<file path="src/rtl/counter_frequency_div_100_pkg.sv">
// Shared prescaler definitions: default ratio and counter width helper.
// Reused by the seconds/minutes counters of the microwave controller.
package counter_frequency_div_100_pkg;

  localparam int DIV_100 = 100;

  function automatic int cnt_width(input int n);
    int w;
    w = 1;
    while ((1 << w) < n) w++;
    return w;
  endfunction

endpackage

</file>
<file path="src/rtl/counter_frequency_div_100_mod_counter.sv">
// Modulo-MOD up counter with async reset and combinational wrap flag.
// Any value at or above MOD-1 wraps to 0 on the next edge.
module mod_counter
  import counter_frequency_div_100_pkg::*;
#(
  parameter int MOD = DIV_100,
  localparam int CW = cnt_width(MOD)
) (
  input  logic          clk,
  input  logic          reset,
  output logic [CW-1:0] count,
  output logic          wrap
);

  localparam logic [CW-1:0] LAST = CW'(MOD - 1);

  logic [CW-1:0] count_d;
  logic [CW-1:0] count_q;

  always_comb begin
    wrap    = (count_q >= LAST);
    count_d = wrap ? '0 : count_q + CW'(1);
  end

  always_ff @(posedge clk or posedge reset) begin
    if (reset) begin
      count_q <= '0;
    end else begin
      count_q <= count_d;
    end
  end

  assign count = count_q;

endmodule

</file>
<file path="src/rtl/counter_frequency_div_100.sv">
// Prescaler: f_clk/DIV square wave, period tick and live count.
// All outputs are registered; out follows the next count value.
module counter_frequency_div_100
  import counter_frequency_div_100_pkg::*;
#(
  parameter int DIV = DIV_100,
  localparam int CW = cnt_width(DIV)
) (
  input  logic          clk,
  input  logic          reset,
  output logic          out,
  output logic          tick,
  output logic [CW-1:0] count
);

  localparam logic [CW-1:0] HALF = CW'(DIV / 2);

  logic [CW-1:0] cnt;
  logic          wrap;
  logic [CW-1:0] cnt_nxt;
  logic          out_d;
  logic          out_q;
  logic          tick_d;
  logic          tick_q;

  mod_counter #(
    .MOD(DIV)
  ) u_cnt (
    .clk  (clk),
    .reset(reset),
    .count(cnt),
    .wrap (wrap)
  );

  // Same next value the counter loads, so out lines up with count.
  always_comb begin
    cnt_nxt = wrap ? '0 : cnt + CW'(1);
    out_d   = (cnt_nxt >= HALF);
    tick_d  = wrap;
  end

  always_ff @(posedge clk or posedge reset) begin
    if (reset) begin
      out_q  <= 1'b0;
      tick_q <= 1'b0;
    end else begin
      out_q  <= out_d;
      tick_q <= tick_d;
    end
  end

  assign out   = out_q;
  assign tick  = tick_q;
  assign count = cnt;

endmodule

</file>
<file path="config.mk">
export PLATFORM = ihp-sg13g2
export DESIGN_NAME = counter_frequency_div_100
export DESIGN_NICKNAME = d
export VERILOG_FILES = /design/src/rtl/counter_frequency_div_100_pkg.sv /design/src/rtl/counter_frequency_div_100_mod_counter.sv /design/src/rtl/counter_frequency_div_100.sv
export SDC_FILE = /design/constraint.sdc
export NUM_CORES = 1
export LEC_CHECK = 0
export BUFFER_PORTS_ARGS = -buffer_cell sg13g2_buf_2
export CAP_MARGIN = 20
export CORE_AREA = 18 18 81 84
export DETAILED_ROUTE_END_ITERATION = 16
export DIE_AREA = 0 0 99 102
export GPL_ROUTABILITY_DRIVEN = 0
export PLACE_DENSITY = 0.4
export SYNTH_ARGS = -nofsm -noshare
export SYNTH_HDL_FRONTEND = slang
export SYNTH_SLANG_ARGS = --single-unit
</file>
<file path="constraint.sdc">
create_clock -name clk -period 2.1 [get_ports clk]
set_input_delay 0.105 -clock clk [delete_from_list [all_inputs] [get_ports clk]]
set_output_delay 0.105 -clock clk [all_outputs]
set_load 0.01 [all_outputs]
</file>
== Yosys cells after proc, flatten, opt, wreduce, memory -nomap -nowiden ==
Cells that the tools add are included.
Word-level totals
  flip-flop bits (word level): 9
  input bits: 2
  output and inout bits: 9
  logic and storage cells: 7
Cells by class
  add/sub/neg operators: 1
  magnitude comparators: 2
  multiplexer cells: 1
Operators with widths (count)
  $add 7x1->7 const B: 1
  $ge 7x6->1 const B: 1
  $ge 7x7->1 const B: 1
  $mux 7: 1

== Logic depth before layout (Yosys ltp) ==
Gate-level depths: netlist (run 1).
  depth after elaboration: 3
  depth in mapped cells: 3
  mapped depth without buffers: 3

== By module ==
A second synthesis (run 1) with hierarchy kept.
Second synthesis, totals
  cell total of the unflattened synthesis: 48
  area, all modules: 812.9 sq um
By module, submodules not included
  mod_counter: instances 1, cells an instance 38, area each 635.0 sq um, seq. area each 342.9 sq um
  counter_frequency_div_100: instances 1, cells an instance 10, area each 177.8 sq um, seq. area each 98.0 sq um

== Least setup slack after synthesis (run 1) ==
OpenSTA, ideal clock, no wires.
  kind: register to register
  from: register u_cnt.count_q[0], in the netlist u_cnt.count[0]
  to: register u_cnt.count_q[6], in the netlist u_cnt.count[6]
  arrival time: 645 ps
  slack: 1333 ps
  cell stages (with the launch flop): 4
  buffers on the path: 0
  cell sequence: dfrbpq_1 -> nand4_1 -> o21ai_1 -> nor2b_2
On the way
  cells in the longest elaborated chain, start to end: 2
Ends and longest elaborated chain
  start, declared: line counter_frequency_div_100_mod_counter.sv:18  | logic [CW-1:0] count_q;
  start signal, assigned: line counter_frequency_div_100_mod_counter.sv:29  | count_q <= count_d;
  $add 7x1->7 / $ge 7x7->1 (equally long branches)
  $mux 7 (*)
  net cnt_nxt[6]: line counter_frequency_div_100.sv:20  | logic [CW-1:0] cnt_nxt;
The timed path passes the listed nets; every way through them passes the cells marked *.

== Worst setup path in the final report (run 1) ==
Same ends and word-level chain as after synthesis.

==> flow_summary_export.csv, run 1 <==
group,metric,value,unit
setup_path,path_cells,"nand4_1, o21ai_1, nor2b_2",
synth,syn_area,751,um2
clock_network,cts_tree,"done",
clock_network,ctsResizeCount,0,
setup_path,r2r-end,"u_cnt.count[6]",
clock_network,cts.path.max_buffers,2,
synth,yosys_warnings,1,
finish,synthToLayoutAreaGrowth,17.4,%
synth,ys_types,16,
synth,seq_area_frac_synth,0.587,
detailed_routing,vias_per_cell,6.02,
floorplan,die_h,102,um
setup_path,endpoint_kind,"flop",
setup_path,crit_family,"simple AND/OR/NAND/NOR gates",
setup_path,start_kind,"flop",
sta,hold_violations,0,
hold_path,hold_path.class,"in -> async",
status,status,"completed",
sta,finClkSkew,0.00411,ns
global_route,antenna_found_initial,0,
global_route,grt_max_degree,9,
finish,layout-drive-gt1-share,0.250,
floorplan,fp-row-count,17,
power,power_density,335,mW/mm2
setup_path,critPathKind,"reg -> reg",
finish,layout.nets,59,
detailed_routing,num_vias,337,
setup_path,crit_start,"u_cnt.count[0]",
sta,tns,0,ns
clock_network,clock_latency,0.16,ns
global_route,grt_overflow,0,
clock_network,clock-root-buffer,"buf_2",
power,power_leakage,197,nW
setup_path,r2r-start,"u_cnt.count[0]",
finish,fin_area,882,um2
setup_path,reg2reg_slack,1.25,ns
sta,finalSetupViolCount,0,
synth,avgSynthCellArea,18.3,um2
detailed_routing,dr.pass1.iters,4,
finish,layout_common_cells,"buf_2 (13), dfrbpq_1 (9), xnor2_1 (4), nor2_1 (4)",
sta,setup_ws,1.25,ns
floorplan,dieArea,0.0101,mm2
power,ir_drop,1.42,mV
sta,rsz0062_at_grt,"no",
global_route,grt.total_usage,0.0208,
sta,slew_violations,0,
setup_path,slowest_stage,"dfrbpq_1",
finish,num-fill-cells,296,
placed_design,dp.cells,52,
placed_design,place_area,849,um2
detailed_routing,drtIter0Drc,29,
sta,fin_crit,0.847,ns
global_route,grt_pass1_wl,2.17,mm
detailed_routing,metal2_length,644,um
setup_path,cpPeakStageDelay,0.27,ns
setup_path,arrival,0.89,ns
clock_network,clock_sinks,9,
synth,syn-num-nets,43,
sta,max_freq,1.18,GHz
setup_path,crit_required,2.14,ns
placed_design,dp.final_hpwl,996,um
synth,syn_inst,41,
floorplan,die_x,99,um
placed_design,dp_slack,1.28,ns
finish,finalNonFillerCells,56,
placed_design,port_buffers,10,
synth,ys_ff_latch,9,
flow_run,cap_violations,0,
detailed_routing,ant_nets,0,
global_route,grt_pass1_vias,353,
detailed_routing,metal4WireLength,6,um
sta,drv_fanout,0,
clock_network,ctsHoldBuffers,0,
sta,hold_ws,0.206,ns
clock_network,path_clk_slew,0.06,ns
finish,layout_commonest_cell,"buf_2",
setup_path,ff2ff_path_depth,3,
setup_path,cp-endpoint,"u_cnt.count[6]",
floorplan,initial_core_util,0.187,
finish,multi_input_area,299,um2
sta,relSlewSlack,0.929,
detailed_routing,drc,0,
finish,diodes,0,
clock_network,postCtsSetupBuffers,0,
detailed_routing,wl,1.33,mm
clock_network,cts_max_level,1,
detailed_routing,wire_per_inst,23.8,um
sta,tightest_slew,0.178,ns
clock_network,cts_buffers,3,
setup_path,crit_buf_inv,0,
floorplan,core,0.00401,mm2
finish,regArea,441,um2
detailed_routing,wl_metal3,682,um
setup_path,crit_fanout,8,
setup_path,cp.depth,3,
floorplan,io_pins,11,
floorplan,taps,0,
sta,timing.final.crit_share,0.403,
==> layer usage <==
layer,track usage,part of all wire,vias up
Metal1,-,-,173
Metal2,0.0437,0.48,162
Metal3,0.0394,0.51,2
Metal4,0,0.0045,0
Metal5,0,0,-
==> metrics by stage <==
stage | util | power, W
2_1_floorplan | - | 0.000229
3_3_place_gp | 0.212 | 0.000230
3_5_place_dp | 0.212 | 0.000230
4_1_cts | 0.220 | 0.000296
5_1_grt | 0.220 | 0.000304
6_report | 0.220 | 0.000295
==> area by class of cell <==
| cell class | count | area share |
|---|---|---|
| inverters | 2 | 0.0123 |
| multi-input cells | 30 | 0.340 |
| clock buffers | 3 | 0.0309 |
| flip-flops and latches | 9 | 0.500 |
| clock inverters | 1 | 0.00617 |
| repair buffers | 11 | 0.111 |
==> how the worst min path moves through the flow <==
stage,end,cells past startpoint
5_1_grt,u_cnt.count[0],2
4_1_cts,u_cnt.count[1],2
3_5_place_dp,out,1
3_3_place_gp,out,1
6_report,u_cnt.count[4],2
2_1_floorplan,out,0
==> synth_stat cells <==
cell type  number  area [um2]
dfrbpq_1        9         441
nor2_1          4        29.0
xnor2_1         4        58.1
and2_1          3        27.2
nand2_1         3        21.8
nand2b_1        3        27.2
o21ai_1         3        27.2
a21oi_1         2        18.1
inv_1           2        10.9
nand4_1         2        21.8
mux2_1          1        18.1
nand3_1         1        9.07
nor2b_1         1        9.07
nor2b_2         1        12.7
nor3_1          1        9.07
nor4_1          1        10.9
==> state kept, by name, indices dropped and copies added (netlist names) <==
name and flops:
u_cnt.count 7, out 1, tick 1
==> power by group <==
| group | internal, W | switching (W) |
|---|---|---|
| combinational | 0.000000835 | 0.00000239 |
| clock | 0.0000298 | 0.0000382 |
| sequential | 0.000224 | 0 |
| total | 0.000254 | 0.0000406 |
==> cell families (layout without fill, tap and decap cells) <==
| family | Yosys count | count (layout) | share of synthesized area |
|---|---|---|---|
| simple gates | 20 | 20 | 0.237 |
| flops | 9 | 9 | 0.587 |
| compound gates | 5 | 5 | 0.0604 |
| xor+xnor | 4 | 4 | 0.0773 |
| buf+inv | 2 | 17 | 0.0145 |
| mux | 1 | 1 | 0.0242 |
Note: power is estimated with default switching activity, not from simulation.
==> inputs of run 2 (changes only) <==
==> constraint.sdc (replaced) <==
create_clock -name clk -period 0.8 [get_ports clk]
set_input_delay 0.04 -clock clk [delete_from_list [all_inputs] [get_ports clk]]
set_output_delay 0.04 -clock clk [all_outputs]
set_load 0.01 [all_outputs]
==> flow_summary_export.csv, run 2 (synthesized netlist as in run 1, its figures left out) <==
group,metric,value,unit
placed_design,port_buffers,10,
finish,final_core_util,0.234,
floorplan,die_x,99,um
sta,max_freq,1.33,GHz
setup_path,critPathKind,"reg -> reg",
power,power,0.000772,W
sta,setup_ws,0.0458,ns
detailed_routing,vias_per_cell,5.32,
clock_network,path_clk_slew,0.06,ns
detailed_routing,wire_per_inst,20.9,um
clock_network,cts_max_level,1,
floorplan,core,0.00401,mm2
global_route,antenna_found_initial,0,
finish,finalNonFillerCells,62,
sta,finClkSkew,0.00898,ns
sta,relSlewSlack,0.929,
floorplan,fp-row-count,17,
detailed_routing,drc,0,
sta,slew_violations,0,
global_route,grt_pass1_vias,347,
global_route,grt_overflow,0,
power,ir_drop,4.44,mV
clock_network,cts_tree,"done",
sta,tightest_slew,0.177,ns
clock_network,clock_sinks,9,
floorplan,initial_core_util,0.187,
global_route,grt_pass1_wl,2.12,mm
sta,hold_violations,0,
status,status,"completed",
floorplan,die_h,102,um
detailed_routing,metal2_length,620,um
power,power_leakage,194,nW
setup_path,arrival,0.79,ns
detailed_routing,drtIter0Drc,70,
placed_design,dp.cells,58,
detailed_routing,top_layer,"Metal4",
clock_network,clock-root-buffer,"buf_2",
placed_design,dp.final_hpwl,1.05,mm
setup_path,crit_required,0.83,ns
clock_network,clock_latency,0.16,ns
detailed_routing,metal4WireLength,9,um
clock_network,cts.path.max_buffers,2,
placed_design,dp_slack,0.0501,ns
sta,fin_crit,0.754,ns
global_route,grt.total_usage,0.0205,
power,power_density,821,mW/mm2
setup_path,start_kind,"flop",
detailed_routing,wl_metal3,665,um
setup_path,crit_fanout,5,
finish,synthToLayoutAreaGrowth,25.1,%
global_route,grt_max_degree,8,
flow_run,cap_violations,0,
detailed_routing,num_vias,330,
finish,diodes,0,
floorplan,taps,0,
sta,timing.final.crit_share,0.943,
finish,layout_common_cells,"buf_2 (14), buf_1 (6), dfrbpq_1 (5)",
finish,layout.nets,65,
sta,rsz0062_at_grt,"no",
finish,largest_register_ffs,7,
sta,drv_fanout,0,
detailed_routing,wl,1.30,mm
clock_network,cts_buffers,3,
detailed_routing,ant_nets,0,
hold_path,hold_path.class,"in -> async",
finish,layout-drive-gt1-share,0.323,
sta,tns,0,ns
sta,finalSetupViolCount,0,
floorplan,io_pins,11,
setup_path,endpoint_kind,"flop",
detailed_routing,dr.pass1.iters,4,
clock_network,postCtsSetupBuffers,0,
floorplan,dieArea,0.0101,mm2
finish,layout_commonest_cell,"buf_2",
## run 2: cell type report
class                           count  area, um2
Sequential cell                     9        448
Clock inverter                      1       5.44
Timing Repair Buffer               17        143
Inverter                            2       10.9
Multi-Input combinational cell     30        305
Fill cell                         289       3070
Clock buffer                        3       27.2
## run 2: what timing repair did
action                                  4_1_cts  5_1_grt
hold buffers                                  0        0
gates resized for setup                       0        5
endpoints found under the hold margin         0        0
endpoints found under the setup margin        0        4
## run 2: through the flow
stage / instance area (um2) / hold WS [ns]
finish: 940 / 0.141
global route: 940 / 0.147
CTS: 927 / 0.143
detailed placement: 894 / 0.268
global placement: 894 / 0.269
floorplan: 751 / 0.207
## run 2: path summary, 6_finish.rpt
check | start | endpoint | slack, ns | cells after the start
setup / recovery | u_cnt.count[3] | u_cnt.count[6] | 0.05 | 3
hold / removal | reset | u_cnt.count[1] | 0.14 | 2
setup reg to reg | u_cnt.count[3] | u_cnt.count[6] | 0.05 | 3
hold reg to reg | u_cnt.count[5] | tick | 0.39 | 2
max in group asynchronous | reset | out | 0.47 | 3
min in group clk | u_cnt.count[5] | tick | 0.39 | 2
## run 2: routing by layer
| layer | global-route usage | up-vias |
|---|---|---|
| Metal4 | 0 | 0 |
| Metal1 | - | 185 |
| Metal5 | 0 | - |
| Metal2 | 0.0433 | 143 |
| Metal3 | 0.0390 | 2 |
## run 2: critical path, cell delays in order, from the launching register on
cell	delay, ns
dfrbpq_2	0.23
nand4_1	0.17
o21ai_1	0.13
nor2b_2	0.11
## run 2: power breakdown
part           switching (W)  internal, W   total (W)
registers                  0     0.000590    0.000590
clock network      0.0000941    0.0000782    0.000172
logic             0.00000616   0.00000272  0.00000888
total               0.000100     0.000671    0.000772
